This run uses the IHP SG13G2 PDK with a modified .lib file. The gates' delay, capacitance and power values were changed, so the results differ from those of the original IHP SG13G2. The other PDK files (.lef, .gds, wire RC) are unchanged.

## src/rtl/io_input_port_pkg.sv

```systemverilog
// Shared machine IO package: default bus width, debounce timing and the
// debounce FSM state encoding used by the input port and its debouncer.
package io_input_port_pkg;

    localparam int DATA_W_DEFAULT    = 8;
    localparam int DB_CYCLES_DEFAULT = 1000000;

    typedef logic [1:0] db_state_t;

    localparam logic [1:0] ST_LOW      = 2'd0;
    localparam logic [1:0] ST_CHK_HIGH = 2'd1;
    localparam logic [1:0] ST_HIGH     = 2'd2;
    localparam logic [1:0] ST_CHK_LOW  = 2'd3;

    // Debounced level is high while pressed or while a release is being confirmed.
    function automatic logic db_level(input db_state_t st);
        db_level = (st == ST_HIGH) || (st == ST_CHK_LOW);
    endfunction

endpackage

```

## src/rtl/btn_debounce.sv

```systemverilog
// Two-flop synchronizer plus four-state debouncer for the capture button.
// Emits a single-cycle capture strobe when a press has been confirmed.
module btn_debounce
    import io_input_port_pkg::*;
#(
    parameter int DB_CYCLES = DB_CYCLES_DEFAULT
) (
    input  logic clk,
    input  logic rst_n,
    input  logic btn_raw,
    output logic btn_db,
    output logic capture
);

    localparam int                 CNT_W   = $clog2(DB_CYCLES + 1);
    localparam logic [CNT_W-1:0]   CNT_MAX = CNT_W'(DB_CYCLES);
    localparam logic [CNT_W-1:0]   CNT_ONE = CNT_W'(1'b1);
    localparam logic [CNT_W-1:0]   CNT_ZERO = CNT_W'(1'b0);

    logic             sync1_r;
    logic             sync2_r;
    db_state_t        state_r;
    db_state_t        state_nxt_s;
    logic [CNT_W-1:0] cnt_r;
    logic [CNT_W-1:0] cnt_nxt_s;
    logic             capture_s;
    logic             btn_db_r;

    // Bring the raw button into the clock domain before any decision uses it.
    always_ff @(posedge clk or negedge rst_n) begin
        if (!rst_n) begin
            sync1_r <= 1'b0;
            sync2_r <= 1'b0;
        end else begin
            sync1_r <= btn_raw;
            sync2_r <= sync1_r;
        end
    end

    // Next-state, counter and capture strobe decode.
    always_comb begin
        state_nxt_s = state_r;
        cnt_nxt_s   = cnt_r;
        capture_s   = 1'b0;
        case (state_r)
            ST_LOW: begin
                if (sync2_r) begin
                    state_nxt_s = ST_CHK_HIGH;
                    cnt_nxt_s   = CNT_ZERO;
                end else begin
                    state_nxt_s = ST_LOW;
                end
            end
            ST_CHK_HIGH: begin
                if (!sync2_r) begin
                    state_nxt_s = ST_LOW;
                end else if (cnt_r == CNT_MAX) begin
                    state_nxt_s = ST_HIGH;
                    capture_s   = 1'b1;
                end else begin
                    cnt_nxt_s = cnt_r + CNT_ONE;
                end
            end
            ST_HIGH: begin
                if (!sync2_r) begin
                    state_nxt_s = ST_CHK_LOW;
                    cnt_nxt_s   = CNT_ZERO;
                end else begin
                    state_nxt_s = ST_HIGH;
                end
            end
            ST_CHK_LOW: begin
                // A bounce back to 1 while confirming a release keeps the press.
                if (sync2_r) begin
                    state_nxt_s = ST_HIGH;
                end else if (cnt_r == CNT_MAX) begin
                    state_nxt_s = ST_LOW;
                end else begin
                    cnt_nxt_s = cnt_r + CNT_ONE;
                end
            end
            default: begin
                state_nxt_s = ST_LOW;
                cnt_nxt_s   = CNT_ZERO;
            end
        endcase
    end

    // FSM state, counter and registered debounced level.
    always_ff @(posedge clk or negedge rst_n) begin
        if (!rst_n) begin
            state_r  <= ST_LOW;
            cnt_r    <= CNT_ZERO;
            btn_db_r <= 1'b0;
        end else begin
            state_r  <= state_nxt_s;
            cnt_r    <= cnt_nxt_s;
            btn_db_r <= db_level(state_nxt_s);
        end
    end

    assign btn_db  = btn_db_r;
    assign capture = capture_s;

endmodule

```

## src/rtl/io_input_port.sv

```systemverilog
// Switch input port: synchronizes the switch bus, debounces the capture
// button and holds the captured word with valid/overrun bookkeeping.
module io_input_port
    import io_input_port_pkg::*;
#(
    parameter int DATA_W    = DATA_W_DEFAULT,
    parameter int DB_CYCLES = DB_CYCLES_DEFAULT
) (
    input  logic              clk,
    input  logic              rst_n,
    input  logic [DATA_W-1:0] sw,
    input  logic              btnS,
    input  logic              rd_en,
    output logic [DATA_W-1:0] data_out,
    output logic              data_valid,
    output logic              overrun,
    output logic              btn_db
);

    localparam logic [DATA_W-1:0] WORD_ZERO = DATA_W'(1'b0);

    logic [DATA_W-1:0] sw_sync1_r;
    logic [DATA_W-1:0] sw_sync2_r;
    logic              capture_s;
    logic              read_s;
    logic [DATA_W-1:0] data_r;
    logic              valid_r;
    logic              overrun_r;

    // Two-flop synchronizer for the switch bus.
    always_ff @(posedge clk or negedge rst_n) begin
        if (!rst_n) begin
            sw_sync1_r <= WORD_ZERO;
            sw_sync2_r <= WORD_ZERO;
        end else begin
            sw_sync1_r <= sw;
            sw_sync2_r <= sw_sync1_r;
        end
    end

    btn_debounce #(
        .DB_CYCLES (DB_CYCLES)
    ) u_btn_debounce (
        .clk     (clk),
        .rst_n   (rst_n),
        .btn_raw (btnS),
        .btn_db  (btn_db),
        .capture (capture_s)
    );

    // A read only counts while there is an unread word to consume.
    assign read_s = rd_en && valid_r;

    // Capture register: a capture that coincides with a read is not an overrun.
    always_ff @(posedge clk or negedge rst_n) begin
        if (!rst_n) begin
            data_r    <= WORD_ZERO;
            valid_r   <= 1'b0;
            overrun_r <= 1'b0;
        end else begin
            if (capture_s) begin
                data_r  <= sw_sync2_r;
                valid_r <= 1'b1;
            end else if (read_s) begin
                valid_r <= 1'b0;
            end else begin
                valid_r <= valid_r;
            end

            if (capture_s && valid_r && !rd_en) begin
                overrun_r <= 1'b1;
            end else if (read_s) begin
                overrun_r <= 1'b0;
            end else begin
                overrun_r <= overrun_r;
            end
        end
    end

    assign data_out   = data_r;
    assign data_valid = valid_r;
    assign overrun    = overrun_r;

endmodule

```

## config.mk

```make
export PLATFORM = ihp-sg13g2
export DESIGN_NAME = io_input_port
export DESIGN_NICKNAME = d
export VERILOG_FILES = /design/src/rtl/io_input_port_pkg.sv /design/src/rtl/btn_debounce.sv /design/src/rtl/io_input_port.sv
export SDC_FILE = /design/constraint.sdc
export NUM_CORES = 1
export LEC_CHECK = 0
export ABC_AREA = 0
export CELL_PAD_IN_SITES_DETAIL_PLACEMENT = 2
export CELL_PAD_IN_SITES_GLOBAL_PLACEMENT = 2
export CORE_ASPECT_RATIO = 0.7
export CORE_MARGIN = 25
export CORE_UTILIZATION = 30
export CTS_CLUSTER_SIZE = 6
export DETAILED_ROUTE_END_ITERATION = 12
export DONT_BUFFER_PORTS = 1
export GPL_ROUTABILITY_DRIVEN = 1
export GPL_TIMING_DRIVEN = 0
export LIB_FILES = /design/modified/sg13g2_stdcell_typ_1p20V_25C.lib
export PLACE_DENSITY_LB_ADDON = 0.1
export SLEW_MARGIN = 15
export SYNTH_ARGS = -nofsm -noshare
export SYNTH_HDL_FRONTEND = slang
export SYNTH_SLANG_ARGS = --single-unit
```

## constraint.sdc

```tcl
create_clock -name clk -period 1.8 [get_ports clk]
set_clock_uncertainty 0.15 [all_clocks]
set_input_delay 0.27 -clock clk [delete_from_list [all_inputs] [get_ports clk]]
set_output_delay 0.27 -clock clk [all_outputs]
set_load 0.02 [all_outputs]
```

## ihp-sg13g2_excerpts/config.mk

```make
# From ihp-sg13g2/config.mk (excerpt)
# The design's config.mk overrides what is set with ?=.
export DONT_USE_CELLS += \
sg13g2_lgcp_1 \
sg13g2_sighold \
sg13g2_slgcp_1 \
sg13g2_dfrbp_2
export IO_PLACER_V ?= Metal2
export IO_PLACER_H ?= Metal3
export CORE_MARGIN ?= 17.5
export PLACE_DENSITY ?= 0.65
export MIN_ROUTING_LAYER    ?= Metal2
export MAX_ROUTING_LAYER    ?= Metal5
```

## ihp-sg13g2_excerpts/tech.lef

```lef
# From ihp-sg13g2/lef/sg13g2_tech.lef (excerpt)
LAYER Metal2
  TYPE ROUTING ;
  DIRECTION VERTICAL ;
  PITCH 0.48 ;
  WIDTH 0.20 ;
END Metal2
LAYER Metal3
  TYPE ROUTING ;
  DIRECTION HORIZONTAL ;
  PITCH 0.42 ;
  WIDTH 0.20 ;
END Metal3
LAYER Metal4
  TYPE ROUTING ;
  DIRECTION VERTICAL ;
  PITCH 0.48 ;
  WIDTH 0.20 ;
END Metal4
LAYER Metal5
  TYPE ROUTING ;
  DIRECTION HORIZONTAL ;
  PITCH 0.42 ;
  WIDTH 0.20 ;
END Metal5
# From ihp-sg13g2/lef/sg13g2_stdcell.lef (excerpt)
SITE CoreSite
  CLASS CORE ;
  SIZE 0.48 BY 3.78 ;
END CoreSite
```

## ihp-sg13g2_excerpts/setRC.tcl

```tcl
# From ihp-sg13g2/setRC.tcl (excerpt)
# kohm/um and pF/um, for estimates until the routed wires are extracted.
set_layer_rc -layer Metal2 -resistance 2.53519E-03 -capacitance 1.69121E-04
set_layer_rc -layer Metal3 -resistance 1.54329E-03 -capacitance 1.82832E-04
set_layer_rc -layer Metal4 -resistance 6.31424E-04 -capacitance 1.66454E-04
set_layer_rc -layer Metal5 -resistance 6.84051E-04 -capacitance 8.57431E-05
set_wire_rc -signal -resistance 2.07259E-03 -capacitance 1.73072E-04
set_wire_rc -clock -resistance 2.48603E-03 -capacitance 1.44812E-04
```

## ihp-sg13g2_excerpts/modified/cells.lib

```liberty
/* modified .lib (not the original values) */
/* An excerpt, not the whole library; the values are the modified ones that the flow read. It holds,
   for a selection of cell families, the type with the most instances after synthesis (run 1). It
   also covers part of the worst setup path after layout (run 1). Some of that path's arcs have
   their delay table, with only the index points near the path's slews and loads. Of an arc's
   conditions, only those that set its delay on the path are kept. Further tables are examples, with
   their first few index points only. Everything else is left out. */
/* /design/modified/sg13g2_stdcell_typ_1p20V_25C.lib (modified) */
library (sg13g2_stdcell_typ_1p20V_25C) {
  delay_model : table_lookup;
  capacitive_load_unit (1,pf);
  leakage_power_unit : "1pW";
  time_unit : "1ns";
  voltage_unit : "1V";
  nom_voltage : 1.2;
  power_lut_template (POWER_7x7ds1) {
    variable_1 : input_transition_time;
    variable_2 : total_output_net_capacitance;
  }
  lu_table_template (TIMING_DELAY_7x7ds1) {
    variable_1 : input_net_transition;
    variable_2 : total_output_net_capacitance;
  }
  power_lut_template (passive_POWER_7x1ds1) {
    variable_1 : input_transition_time;
  }
  cell (sg13g2_a22oi_1) {
    area : 10.8486;
    cell_leakage_power : 124.979;
    pin (Y) {
      direction : "output";
      function : "!((A1*A2)+(B1*B2))";
      max_capacitance : 0.3;
      timing () {
        related_pin : "A1";
        timing_sense : negative_unate;
        timing_type : combinational;
        cell_rise (TIMING_DELAY_7x7ds1) {
          index_1 ("0.0186, 0.0966, 0.174");
          index_2 ("0.001, 0.0234");
          values ( \
            "0.0821945, 0.282036", \
            "0.124683, 0.332661", \
            "0.149949, 0.3748" \
          );
        }
      }
    }
    pin (A1) {
      direction : "input";
      capacitance : 0.00288636;
      rise_capacitance : 0.00286493;
      fall_capacitance : 0.00290778;
    }
    pin (A2) {
      direction : "input";
      capacitance : 0.00287899;
      rise_capacitance : 0.00292677;
      fall_capacitance : 0.00283123;
    }
    pin (B1) {
      direction : "input";
      capacitance : 0.00282522;
      rise_capacitance : 0.0029528;
      fall_capacitance : 0.00269765;
    }
    pin (B2) {
      direction : "input";
      capacitance : 0.00280431;
      rise_capacitance : 0.00286327;
      fall_capacitance : 0.00274536;
    }
  }
  cell (sg13g2_and2_1) {
    area : 9.072;
    cell_leakage_power : 165.132;
    pin (X) {
      direction : "output";
      function : "(A*B)";
      max_capacitance : 0.3;
    }
    pin (A) {
      direction : "input";
      capacitance : 0.00277139;
      rise_capacitance : 0.00277336;
      fall_capacitance : 0.00276941;
    }
    pin (B) {
      direction : "input";
      capacitance : 0.00276437;
      rise_capacitance : 0.00282256;
      fall_capacitance : 0.00270619;
    }
  }
  cell (sg13g2_and2_2) {
    area : 10.8864;
    pin (X) {
      direction : "output";
      function : "(A*B)";
      max_capacitance : 0.6;
      timing () {
        related_pin : "B";
        timing_sense : positive_unate;
        timing_type : combinational;
        cell_rise (TIMING_DELAY_7x7ds1) {
          index_1 ("0.0186, 0.0966");
          index_2 ("0.001, 0.0468, 0.078");
          values ( \
            "0.110569, 0.210199, 0.266555", \
            "0.153582, 0.254116, 0.310541" \
          );
        }
      }
    }
    pin (A) {
      direction : "input";
      capacitance : 0.00276712;
      rise_capacitance : 0.00277148;
      fall_capacitance : 0.00276275;
    }
    pin (B) {
      direction : "input";
      capacitance : 0.00278301;
      rise_capacitance : 0.00284644;
      fall_capacitance : 0.00271958;
    }
  }
  cell (sg13g2_buf_8) {
    area : 23.5872;
    cell_leakage_power : 1115.23;
    pin (X) {
      direction : "output";
      function : "A";
      max_capacitance : 2.4;
      timing () {
        related_pin : "A";
        timing_sense : positive_unate;
        timing_type : combinational;
        cell_rise (TIMING_DELAY_7x7ds1) {
          index_1 ("0.0186, 0.0966");
          index_2 ("0.001, 0.1872, 0.312");
          values ( \
            "0.0916275, 0.211086, 0.283028", \
            "0.153633, 0.27502, 0.346717" \
          );
        }
      }
    }
    pin (A) {
      direction : "input";
      capacitance : 0.00882275;
      rise_capacitance : 0.00897012;
      fall_capacitance : 0.0086754;
    }
  }
  cell (sg13g2_dfrbpq_1) {
    area : 48.9888;
    cell_leakage_power : 673.881;
    pin (Q) {
      direction : "output";
      function : "IQ";
      max_capacitance : 0.3;
    }
    pin (CLK) {
      direction : "input";
      capacitance : 0.00285277;
      rise_capacitance : 0.00305843;
      fall_capacitance : 0.00261283;
      internal_power () {
        rise_power (passive_POWER_7x1ds1) {
          index_1 ("0.0186, 0.0966, 0.174");
          values ( \
            "0.0119305, 0.0115133, 0.0115419" \
          );
        }
      }
    }
    pin (D) {
      direction : "input";
      capacitance : 0.00146221;
      rise_capacitance : 0.00145182;
      fall_capacitance : 0.00147261;
    }
    pin (RESET_B) {
      direction : "input";
      capacitance : 0.00523926;
      rise_capacitance : 0.00524949;
      fall_capacitance : 0.00523073;
    }
    ff (IQ,IQN) {
      clear : "RESET_B'";
      clocked_on : "CLK";
      next_state : "D";
    }
  }
  cell (sg13g2_dfrbpq_2) {
    area : 50.8032;
    pin (Q) {
      direction : "output";
      function : "IQ";
      max_capacitance : 0.6;
      timing () {
        related_pin : "CLK";
        timing_sense : non_unate;
        timing_type : rising_edge;
        cell_rise (TIMING_DELAY_7x7ds1) {
          index_1 ("0.0186, 0.0966, 0.174");
          index_2 ("0.001, 0.0468, 0.078");
          values ( \
            "0.180877, 0.258385, 0.305428", \
            "0.22143, 0.298928, 0.345936", \
            "0.249172, 0.326652, 0.373616" \
          );
        }
      }
    }
    pin (CLK) {
      direction : "input";
      capacitance : 0.00286243;
      rise_capacitance : 0.00306844;
      fall_capacitance : 0.00262208;
    }
    pin (D) {
      direction : "input";
      capacitance : 0.00146598;
      rise_capacitance : 0.00145573;
      fall_capacitance : 0.00147624;
    }
    pin (RESET_B) {
      direction : "input";
      capacitance : 0.00528464;
      rise_capacitance : 0.00529531;
      fall_capacitance : 0.00527575;
    }
    ff (IQ,IQN) {
      clear : "RESET_B'";
      clocked_on : "CLK";
      next_state : "D";
    }
  }
  cell (sg13g2_inv_1) {
    area : 5.4432;
    cell_leakage_power : 96.3949;
    pin (Y) {
      direction : "output";
      function : "!(A)";
      max_capacitance : 0.3;
      timing () {
        related_pin : "A";
        timing_sense : negative_unate;
        timing_type : combinational;
        cell_rise (TIMING_DELAY_7x7ds1) {
          index_1 ("0.0186, 0.0966");
          index_2 ("0.001, 0.0234");
          values ( \
            "0.0339318, 0.14008", \
            "0.0657251, 0.210175" \
          );
        }
      }
    }
    pin (A) {
      direction : "input";
      capacitance : 0.00209324;
      rise_capacitance : 0.00213102;
      fall_capacitance : 0.00205547;
    }
  }
  cell (sg13g2_mux2_1) {
    area : 18.144;
    cell_leakage_power : 307.924;
    pin (X) {
      direction : "output";
      function : "(!S*A0)+(S*A1)";
      max_capacitance : 0.3;
      timing () {
        related_pin : "S";
        timing_sense : negative_unate;
        timing_type : combinational;
        when : "(A0 * !A1)";
        cell_fall (TIMING_DELAY_7x7ds1) {
          index_1 ("0.0186, 0.0966, 0.174");
          index_2 ("0.001, 0.0234, 0.039");
          values ( \
            "0.181575, 0.268136, 0.315462", \
            "0.22531, 0.311776, 0.359262", \
            "0.253178, 0.33949, 0.387172" \
          );
        }
      }
      internal_power () {
        related_pin : "S";
        rise_power (POWER_7x7ds1) {
          index_1 ("0.0186, 0.0966, 0.174");
          index_2 ("0.001, 0.0234");
          values ( \
            "0.00943984, 0.00983566", \
            "0.00934485, 0.0097206", \
            "0.0093124, 0.00961452" \
          );
        }
      }
    }
    pin (A0) {
      direction : "input";
      capacitance : 0.00255811;
      rise_capacitance : 0.00259717;
      fall_capacitance : 0.00251903;
    }
    pin (A1) {
      direction : "input";
      capacitance : 0.00265384;
      rise_capacitance : 0.00269275;
      fall_capacitance : 0.00261493;
    }
    pin (S) {
      direction : "input";
      capacitance : 0.00464629;
      rise_capacitance : 0.00468886;
      fall_capacitance : 0.00460371;
    }
  }
  cell (sg13g2_nand3_1) {
    area : 9.072;
    cell_leakage_power : 146.47;
    pin (Y) {
      direction : "output";
      function : "!(A*B*C)";
      max_capacitance : 0.3;
      timing () {
        related_pin : "A";
        timing_sense : negative_unate;
        timing_type : combinational;
        cell_rise (TIMING_DELAY_7x7ds1) {
          index_1 ("0.0186, 0.0966, 0.174");
          index_2 ("0.001, 0.0234, 0.039");
          values ( \
            "0.0302299, 0.105477, 0.156499", \
            "0.0581672, 0.156194, 0.208856", \
            "0.0720302, 0.196497, 0.255228" \
          );
        }
      }
      internal_power () {
        related_pin : "C";
        rise_power (POWER_7x7ds1) {
          index_1 ("0.0186, 0.0966, 0.174");
          index_2 ("0.001, 0.0234");
          values ( \
            "0.00172299, 0.00173173", \
            "0.00156745, 0.00165356", \
            "0.00161133, 0.00161224" \
          );
        }
      }
    }
    pin (A) {
      direction : "input";
      capacitance : 0.00287977;
      rise_capacitance : 0.00291574;
      fall_capacitance : 0.0028438;
    }
    pin (B) {
      direction : "input";
      capacitance : 0.00300949;
      rise_capacitance : 0.00311491;
      fall_capacitance : 0.00290407;
    }
    pin (C) {
      direction : "input";
      capacitance : 0.00297917;
      rise_capacitance : 0.00310025;
      fall_capacitance : 0.00285809;
    }
  }
  cell (sg13g2_nor3_1) {
    area : 9.072;
    cell_leakage_power : 145.479;
    pin (Y) {
      direction : "output";
      function : "!(A+B+C)";
      max_capacitance : 0.3;
      timing () {
        related_pin : "A";
        timing_sense : negative_unate;
        timing_type : combinational;
        cell_rise (TIMING_DELAY_7x7ds1) {
          index_1 ("0.0186, 0.0966");
          index_2 ("0.001, 0.0234, 0.039");
          values ( \
            "0.0913523, 0.327966, 0.490449", \
            "0.121785, 0.360551, 0.523543" \
          );
        }
      }
    }
    pin (A) {
      direction : "input";
      capacitance : 0.00240878;
      rise_capacitance : 0.0023761;
      fall_capacitance : 0.00244146;
    }
    pin (B) {
      direction : "input";
      capacitance : 0.00241781;
      rise_capacitance : 0.00241012;
      fall_capacitance : 0.0024255;
    }
    pin (C) {
      direction : "input";
      capacitance : 0.00231901;
      rise_capacitance : 0.00238094;
      fall_capacitance : 0.00225707;
    }
  }
  cell (sg13g2_o21ai_1) {
    area : 9.072;
    cell_leakage_power : 141.837;
    pin (Y) {
      direction : "output";
      function : "!((A1+A2)*B1)";
      max_capacitance : 0.3;
      timing () {
        related_pin : "A1";
        timing_sense : negative_unate;
        timing_type : combinational;
        cell_rise (TIMING_DELAY_7x7ds1) {
          index_1 ("0.0186, 0.0966");
          index_2 ("0.001, 0.0234, 0.039");
          values ( \
            "0.100262, 0.33544, 0.496476", \
            "0.143022, 0.384048, 0.545508" \
          );
        }
      }
    }
    pin (A1) {
      direction : "input";
      capacitance : 0.00377614;
      rise_capacitance : 0.00387988;
      fall_capacitance : 0.00367239;
    }
    pin (A2) {
      direction : "input";
      capacitance : 0.00374147;
      rise_capacitance : 0.00395084;
      fall_capacitance : 0.0035321;
    }
    pin (B1) {
      direction : "input";
      capacitance : 0.00359479;
      rise_capacitance : 0.00369557;
      fall_capacitance : 0.003494;
    }
  }
  cell (sg13g2_or4_1) {
    area : 14.5152;
    cell_leakage_power : 119.145;
    pin (X) {
      direction : "output";
      function : "(A+B+C+D)";
      max_capacitance : 0.3;
      timing () {
        related_pin : "A";
        timing_sense : positive_unate;
        timing_type : combinational;
        cell_rise (TIMING_DELAY_7x7ds1) {
          index_1 ("0.0186, 0.0966, 0.174");
          index_2 ("0.001, 0.0234");
          values ( \
            "0.0641725, 0.130331", \
            "0.105098, 0.171112", \
            "0.133379, 0.200566" \
          );
        }
      }
    }
    pin (A) {
      direction : "input";
      capacitance : 0.00199264;
      rise_capacitance : 0.00200279;
      fall_capacitance : 0.0019825;
    }
    pin (B) {
      direction : "input";
      capacitance : 0.00192281;
      rise_capacitance : 0.00194983;
      fall_capacitance : 0.00189579;
    }
    pin (C) {
      direction : "input";
      capacitance : 0.00189758;
      rise_capacitance : 0.00193683;
      fall_capacitance : 0.00185833;
    }
    pin (D) {
      direction : "input";
      capacitance : 0.00183436;
      rise_capacitance : 0.00191466;
      fall_capacitance : 0.00175407;
    }
  }
  cell (sg13g2_xnor2_1) {
    area : 14.5152;
    cell_leakage_power : 336.947;
    pin (Y) {
      direction : "output";
      function : "!(A^B)";
      max_capacitance : 0.3;
      timing () {
        related_pin : "A";
        timing_sense : non_unate;
        timing_type : combinational;
        cell_rise (TIMING_DELAY_7x7ds1) {
          index_1 ("0.0186, 0.0966");
          index_2 ("0.001, 0.0234");
          values ( \
            "0.0592917, 0.203192", \
            "0.0893122, 0.238255" \
          );
        }
      }
    }
    pin (A) {
      direction : "input";
      capacitance : 0.00579044;
      rise_capacitance : 0.00582463;
      fall_capacitance : 0.00575626;
    }
    pin (B) {
      direction : "input";
      capacitance : 0.00524096;
      rise_capacitance : 0.0052629;
      fall_capacitance : 0.00521902;
    }
  }
}
```

Results with the modified .lib:
---- Word level (Yosys, flattened, before mapping) ----
Index checks and enable logic that the tools add are counted.
storage, ports and cells
  flip-flop bits (word level) ............. 51
cells by class
  reduce and logical (&&, ||, !) cells .... 9
  $add $sub $neg .......................... 1
  mux-type cells .......................... 19
  equal/unequal tests ..................... 10
operator list
  operator                                               number
  two-way mux 20 bit                                     5
  one-hot mux 20 bit (4 select lines)                    1
  adder 20 x 1 -> 20 bit, second input constant          1
  equality test 20 bit, second input constant            1
  equality test 2 bit, second input constant             4
  two-way mux 1 bit                                      8
  two-way mux 2 bit                                      4
  one-hot mux 2 bit (4 select lines)                     1
  inequality test 2 x 1 -> 1 bit, second input constant  2
  inequality test 2 bit, second input constant           2
  AND reduction 4 bit                                    1
  nonzero test 2 bit                                     2
  logical AND 1 bit                                      3
  equality test 2 x 1 -> 1 bit, second input constant    1
  zero test 2 bit                                        1
  zero test 1 bit                                        1
  logical OR 1 bit                                       1

---- Longest topological paths before layout ----
Gate-level depths: netlist (run 1).
  word-level depth ........................ 7
  depth in mapped cells ................... 9

---- Cells and area by module ----
Synthesis (run 1) repeated with hierarchy kept, for this count alone.
unflattened totals
  cell total of the unflattened synthesis .. 172
  area, all modules ....................... 3790.2 sq um
by module, submodules not included
  module         area each (sq um)  instances  cells each
  btn_debounce   2278.8             1          133
  io_input_port  1511.4             1          39

---- Worst setup path before layout (run 1) ----
OpenSTA, ideal clock, no wires.
  path type ............................... register -> register
  start point ............................. reg u_btn_debounce.state_r[0]
  end point ............................... reg data_r[0], in the netlist data_out[0]
  slack ................................... -33 ps
  clock period less this slack ............ 1833 ps
  cell stages (with the launch flop) ...... 9
  data arrival time ....................... 1547 ps
  required time ........................... 1514 ps
  cell sequence ........................... dfrbpq_1 -> buf_8 -> nor2b_2 -> and4_1 -> and4_1 -> buf_8 -> and2_1 -> buf_8 -> mux2_1
between the ends
  word-level cells in the longest chain between the ends .. 2
RTL lines
  item                          line                 text
  start: declaration            btn_debounce.sv:22   db_state_t state_r;
  start signal: assignment      btn_debounce.sv:96   state_r <= state_nxt_s;
  equality test 2 x 1 -> 1 bit  btn_debounce.sv:45   case (state_r)
  two-way mux 1 bit             btn_debounce.sv:45
  end signal: assignment        io_input_port.sv:62  data_r <= sw_sync2_r;
  end: declaration              io_input_port.sv:26  logic [DATA_W-1:0] data_r;
No other way between the ends.
A chain may end at the register's enable or synchronous reset.

---- Final worst setup path (run 1) ----
  start point ............................. reg u_btn_debounce.cnt_r[16]
  end point ............................... reg data_r[2], in the netlist data_out[2]
between the ends
  word-level cells in the longest chain between the ends .. 4
RTL lines
  item                      line                text
  start: declaration        btn_debounce.sv:24  logic [CNT_W-1:0] cnt_r;
  start signal: assignment  btn_debounce.sv:97  cnt_r <= cnt_nxt_s;
  equality test 20 bit      btn_debounce.sv:57  end else if (cnt_r == CNT_MAX) begin
  two-way mux 1 bit         btn_debounce.sv:57
  two-way mux 1 bit         btn_debounce.sv:55  if (!sync2_r) begin
  two-way mux 1 bit         btn_debounce.sv:45
No other way between the ends.

---- The excerpt's cells in the synthesized netlist (run 1) ----
instances and area
  cell                           number  area of all instances (sq um)
  dfrbpq_1                       50      2449.4
  nand3_1                        18      163.3
  mux2_1                         13      235.9
  o21ai_1                        13      117.9
  inv_1                          13      70.8
  and2_1                         9       81.6
  nor3_1                         7       63.5
  a22oi_1                        6       65.1
  buf_8                          4       94.3
  or4_1                          4       58.1
  xnor2_1                        1       14.5
  types not in the excerpt (19)  65      675.0
  all cells                      203     4089.4

---- Cell delays on the worst setup path of the routed design (run 1) ----
Extracted parasitics: loads include the wires, and delays are computed at the effective capacitance, not at the whole load.
launch
  path type ............................... register -> register
  launch clock arrival .................... 0.3248 ns
arc by arc
  cell      pins      transitions   input wire delay (ns)  input transition (ns)  load capacitance (pF)  cell delay (ns)  output arrival (ns)
  dfrbpq_2  CLK to Q  rise to rise  0.0000                 0.0590                 0.0116                 0.2197           0.5445
  and2_2    B to X    rise to rise  0.0002                 0.0404                 0.0127                 0.1480           0.6927
  and3_2    C to X    rise to rise  0.0001                 0.0551                 0.0163                 0.2159           0.9087
  and4_2    C to X    rise to rise  0.0003                 0.0743                 0.0228                 0.2968           1.2058
  buf_16    A to X    rise to rise  0.0004                 0.1028                 0.0245                 0.1644           1.3706
  and2_2    B to X    rise to rise  0.0008                 0.0393                 0.0135                 0.1492           1.5207
  buf_8     A to X    rise to rise  0.0001                 0.0591                 0.0498                 0.1550           1.6758
  mux2_1    S to X    rise to fall  0.0006                 0.0625                 0.0040                 0.2178           1.8940
end of the path
  data arrival time ....................... 1.8941 ns
  required time ........................... 1.8426 ns
  slack ................................... -0.0514 ns

Results with the modified .lib:
==> results of run 1 <==
-- synthesized netlist by cell type (6+ instances only) --
cell | n | share of area, %
inv_1 | 13 | 1.7
nand3_1 | 18 | 4.0
nand4_1 | 7 | 1.9
mux2_1 | 13 | 5.8
o21ai_1 | 13 | 2.9
nor3_1 | 7 | 1.6
nand2b_1 | 8 | 1.8
and2_1 | 9 | 2.0
nor2_1 | 6 | 1.1
nand2_1 | 8 | 1.4
a22oi_1 | 6 | 1.6
dfrbpq_1 | 50 | 60
-- repair_timing --
item                       4_1_cts  5_1_grt
setup buffers                   11       25
gates resized for setup         29       27
setup endpoints to repair       32       32
hold endpoints to repair        61       50
pin swaps                        8       13
-- worst max path at each step --
stage / start / end / cells after the start
after floorplan: u_btn_debounce.state_r[0]$_DFF_PN0_ / data_out[0]$_DFFE_PN0P_ / 8
after global placement: u_btn_debounce.btn_db$_DFF_PN0_ / u_btn_debounce.cnt_r[5]$_DFFE_PN0P_ / 4
after detailed placement: u_btn_debounce.state_r[0]$_DFF_PN0_ / data_out[1]$_DFFE_PN0P_ / 11
after CTS: u_btn_debounce.state_r[0]$_DFF_PN0_ / data_out[1]$_DFFE_PN0P_ / 9
after global routing: u_btn_debounce.cnt_r[4]$_DFFE_PN0P_ / data_out[2]$_DFFE_PN0P_ / 7
final: u_btn_debounce.cnt_r[16]$_DFFE_PN0P_ / data_out[2]$_DFFE_PN0P_ / 7
-- flip-flops by register name, summed over array words and instances, names as in the netlist --
register                cells
u_btn_debounce.cnt_r       20
data_out                    8
sw_sync1_r                  8
sw_sync2_r                  8
data_valid                  1
overrun                     1
u_btn_debounce.btn_db       1
u_btn_debounce.state_r      1
u_btn_debounce.sync1_r      1
u_btn_debounce.sync2_r      1
-- power groups by stage --
stage               combinational (W)  clock [W]  sequential, W
global route                0.0000912   0.000620        0.00168
CTS                         0.0000752   0.000578        0.00167
finish                      0.0000805   0.000560        0.00168
detailed placement          0.0000584          0        0.00170
floorplan                   0.0000385          0        0.00169
global placement            0.0000538          0        0.00170
-- logic make-up after synthesis --
family          count (synthesis)  share of synthesized area, %
buf+inv                        22                          5.19
compound gates                 30                          7.49
mux                            13                          5.77
simple gates                   86                          20.9
flops                          50                          59.9
xor+xnor                        2                         0.710
-- worst max-delay path, cell delays in order, from the launching register on --
cell,delay (ps)
dfrbpq_2,220
and2_2,150
and3_2,220
and4_2,300
buf_16,160
and2_2,150
buf_8,150
mux2_1,220
-- layout make-up --
| class | instances | share of cell area (%) |
|---|---|---|
| multi-input combinational | 131 | 29.8 |
| clock buffer | 15 | 5.37 |
| buffer | 5 | 1.10 |
| sequential | 50 | 49.9 |
| timing repair buffer | 53 | 11.9 |
| inverter | 14 | 1.97 |
-- per-layer routing --
metal / track usage, % / vias up / wire length, um
Metal1: - / 896 / -
Metal2: 10.7 / 812 / 4760
Metal3: 7.39 / 35 / 4240
Metal4: 0 / 0 / 146
Metal5: 0 / - / 0
-- through the flow --
step / setup WS, ps / utilization (%) / total power (W)
after floorplan: -5.68 / - / 0.00173
after global placement: -211 / 31.2 / 0.00175
after detailed placement: -1350 / 31.7 / 0.00176
after CTS: -246 / 36.4 / 0.00233
after global routing: -133 / 37.9 / 0.00239
final: -51.4 / 37.9 / 0.00232
==> impl_metrics.yaml, run 1 <==
layout:
  layoutNonFillerInstCount: 268
  register_area_um2: 2480
  area_delta_synth_final_pct: 21.5
  antennaDiodeCount: 0
  final_cell_mix: "buf_1 (37), dfrbpq_1 (35), nand3_1 (18)"
  mostFrequentLayoutCell: "buf_1"
  fin_area_um2: 4970
  fill_cells: 856
  drive_gt1_share_pct: 21.6
  nets: 276
  multiInputGateArea_um2: 1480
status:
  outcome: "complete, but fails checks"
  violations: "negative hold slack, negative setup slack"
hold_path:
  hold_class: "input port to asynchronous set/reset pin"
pwr:
  power_frac_seq_pct: 72.4
  ir_drop_mv: 5.02
  p_sw_share_pct: 15.4
  p_leak_nw: 763
  clockPowerShare_pct: 24.2
  p_switching_w: 0.000357
  p_int_w: 0.00196
  combPwrFrac_pct: 3.5
  power_density_nw_per_um2: 467
global_route:
  grt_pass1_vias: 1847
  grt_pass1_wl_um: 13700
  track_usage_pct: 4.43
  grt_max_degree: 51
  antenna_found_initial: 0
  globalRoute.totalOverflow: 0
setup_path:
  reg2reg_depth: 7
  setup.worst_path.start_class: "register"
  rrSetupSlack_ps: -50
  critical_path_class: "register to register"
  regToRegStartpoint: "u_btn_debounce.cnt_r[16]$_DFFE_PN0P_"
  r2r_end: "data_out[2]$_DFFE_PN0P_"
  critPathArrivalTime_ps: 1890
  worstPathMaxFanout: 8
  worst-endpoint-required_ps: 1840
  cp-end-kind: "register"
synth:
  syn_area_um2: 4090
  syn_avg_cell_area_um2: 20.1
  ys_dominant_reg_cell: "dfrbpq_1"
  synth-seq-cells: 50
  yosys_warnings: 1
  yosysSeqAreaShare_pct: 59.9
  synth.net_count: 215
  synth_cell_types: 30
  syn_inst: 203
floorplanning:
  dieArea_um2: 28000
  chipHeight_um: 148
  taps: 0
  std_cell_rows: 25
  initial_core_util_pct: 31.2
  core_area_um2: 13100
  die_x_um: 190
  ios: 23
routing:
  initialDrtViolationCount: 109
  viasPerCell: 6.50
  drcViolationCount: 0
  routedWlPerCell_um: 34.1
  first_pass_iters: 4
  ant_nets: 0
  num_vias: 1743
  finalWirelength_um: 9140
sta:
  rsz0062_at_grt: "true"
  timing.slew.headroom_pct: 89.2
  whs_ps: -94.3
  slew_violations: 0
  setup_slack_ps: -51.4
  finalSetupViolations: 9
  fanout_violations: 0
  tightest_slew_ps: 271
  max_freq_mhz: 540
  post-route-period-util_pct: 103
  period_minus_slack_ps: 1850
  tns_ps: -377
  hold_viol_final: 50
clocking:
  cts_sinks: 50
  cts_buffers: 9
  insertion_delay_ps: 330
  cts_max_level: 3
  clkTransAtPathRegs_ps: 60
  cts_tree: "done"
  cts-root-buf: "buf_8"
  cts_buffer_depth: 2
  hold_buffers: 10
placed_design:
  hpwlAfterDp_um: 6160
  dpl_cell_area_um2: 4150
  gp_congestion: 0.481
  place_inst: 212
  port_buffers: 0
flow_run:
  maxCapViolations: 0
No activity file was read; power rests on OpenSTA's default activity.
==> inputs of run 2 (changes only) <==
==> constraint.sdc (replaced) <==
create_clock -name clk -period 1.5 [get_ports clk]
set_clock_uncertainty 0.15 [all_clocks]
set_input_delay 0.225 -clock clk [delete_from_list [all_inputs] [get_ports clk]]
set_output_delay 0.225 -clock clk [all_outputs]
set_load 0.02 [all_outputs]
Results with the modified .lib:
==> run 2 against run 1 <==
  * The flow still finishes with violations (negative hold slack, negative setup slack)
  * Via count is 1.7% higher
  * First-iteration DRC count is 33% lower
  * Sequential power is 20% higher
  * Non-clock buffer count stayed put
  * Hold slack worse by 39 ps
  * Sequential share of layout area is 2.0 points lower
  * Clock power is 20% higher
  * Worst setup slack worse by 370 ps
  * Power is 21% higher
  * Register-to-register slack worse by 370 ps
  * Critical path type unchanged
==> impl_metrics.yaml, run 2 (synthesis gave the netlist of run 1 again) <==
floorplanning:
  ios: 23
  die_x_um: 190
  taps: 0
  dieArea_um2: 28000
  std_cell_rows: 25
  chipHeight_um: 148
  initial_core_util_pct: 31.2
  core_area_um2: 13100
pwr:
  power_density_nw_per_um2: 543
  ir_drop_mv: 5.99
  p_leak_nw: 759
global_route:
  antenna_found_initial: 0
  grt_pass1_vias: 1891
  grt_max_degree: 51
  globalRoute.totalOverflow: 0
  track_usage_pct: 4.60
  grt_pass1_wl_um: 14200
flow_run:
  maxCapViolations: 0
clocking:
  cts_sinks: 50
  insertion_delay_ps: 320
  cts_buffer_depth: 2
  cts-root-buf: "buf_8"
  hold_buffers: 10
  clkTransAtPathRegs_ps: 60
  cts_tree: "done"
  cts_max_level: 3
  cts_buffers: 9
setup_path:
  crit_slowest_cell: "and4_2"
  critPathArrivalTime_ps: 1950
  worst-endpoint-required_ps: 1530
  critPathMostFrequentCell: "buf_16"
  setup.worst_path.start_class: "register"
  worstPathMaxFanout: 8
  crit_family: "simple AND/OR/NAND/NOR gates"
  path_buf_inv: 2
  cp-end-kind: "register"
  max_stage_delay_ps: 330
  cp_cell_sequence: "or4_1 > nor4_2 > and4_2 > buf_16 > and2_2 > buf_16 > mux2_1"
  critical_path_class: "register to register"
routing:
  first_pass_iters: 4
  drcViolationCount: 0
  initialDrtViolationCount: 73
  num_vias: 1773
  highest_layer: "Metal4"
  viasPerCell: 6.62
  route.metal3.wl_um: 4320
  finalWirelength_um: 9780
  routedWlPerCell_um: 36.5
  ant_nets: 0
  wl_metal2_um: 5280
  wl_metal4_um: 173
sta:
  period_minus_slack_ps: 1920
  whs_ps: -133
  slew_violations: 0
  hold_viol_final: 50
  fanout_violations: 0
  tightest_slew_ps: 256
  post-route-period-util_pct: 128
  timing.slew.headroom_pct: 89.8
  finalSetupViolations: 32
  max_freq_mhz: 520
  setup_slack_ps: -422
  rsz0062_at_grt: "true"
layout:
  final_core_util_pct: 39.4
  largest_register_ffs: 20
  nets: 276
  antennaDiodeCount: 0
  area_delta_synth_final_pct: 26.3
  top_register: "u_btn_debounce.cnt_r"
  mostFrequentLayoutCell: "dfrbpq_1"
  final_cell_mix: "dfrbpq_1 (38), buf_1 (29), buf_8 (20)"
  drive_gt1_share_pct: 22.8
placed_design:
  port_buffers: 0
  gp_congestion: 0.476
  hpwlAfterDp_um: 6180
hold_path:
  hold_class: "input port to asynchronous set/reset pin"
status:
  violations: "negative hold slack, negative setup slack"
  outcome: "complete, but fails checks"
[run 2: cell count changes in the layout (fill, tap and decap cells not counted), moves of 3 or more]
cell	change
buf_1	-8
buf_16	+3
buf_8	+6
dfrbpq_1	+3
dfrbpq_2	-3
[run 2: path summary, 6_finish.rpt]
kind | start | to | slack, ps | cells after the start
worst min register to register | sw_sync1_r[4]$_DFF_PN0_ | sw_sync2_r[4]$_DFF_PN0_ | 60 | 0
worst max register to register | u_btn_debounce.cnt_r[4]$_DFFE_PN0P_ | data_out[4]$_DFFE_PN0P_ | -420 | 7
min in group clk | sw_sync1_r[4]$_DFF_PN0_ | sw_sync2_r[4]$_DFF_PN0_ | 60 | 0
max in group asynchronous | rst_n | data_valid$_DFFE_PN0P_ | 1280 | 0
worst max-delay path | u_btn_debounce.cnt_r[4]$_DFFE_PN0P_ | data_out[4]$_DFFE_PN0P_ | -420 | 7
worst min-delay path | rst_n | u_btn_debounce.cnt_r[2]$_DFFE_PN0P_ | -130 | 0
[run 2: where the power goes]
group / internal [W] / switching (W)
registers: 0.00199 / 0.0000258
logic: 0.0000553 / 0.0000640
clock network: 0.000323 / 0.000347
[run 2: final cells by class]
cell class / count / area (um2)
multi-input cells: 131 / 1480
flip-flops and latches: 50 / 2470
fillers: 832 / 7940
clock buffers: 15 / 267
inverters: 14 / 92.5
plain buffers: 4 / 47.2
repair buffers: 54 / 809
[run 2: per-stage QoR]
step	setup TNS (ps)	total power, W	cell area (um2)	setup WS [ps]	instances
after floorplan	-4350	0.00207	4090	-306	203
after global placement	-13290	0.00210	4090	-504	203
after detailed placement	-36510	0.00211	4150	-1700	212
after CTS	-11630	0.00282	5040	-542	256
after global routing	-12370	0.00289	5170	-513	268
final	-9240	0.00280	5170	-422	268
[run 2: per-layer routing]
metal   track usage (%)  vias to the layer above
Metal1                -                      901
Metal2             11.2                      843
Metal3             7.59                       29
Metal4                0                        0
Metal5                0                        -
[run 2: what timing repair did]
item                                   in CTS  in global routing
pin swaps                                   5                 12
setup buffers                              37                 20
gates resized for setup                    56                 24
endpoints found under the hold margin      61                 50
setup endpoints to repair                  32                 32
[run 2: worst register-to-register path: cells and delay by family (launching register included)]
family	cells	stage delay [ps]
flip-flops	1	240
AND/OR/NAND/NOR	4	850
buffers and inverters	2	330
multiplexers	1	220
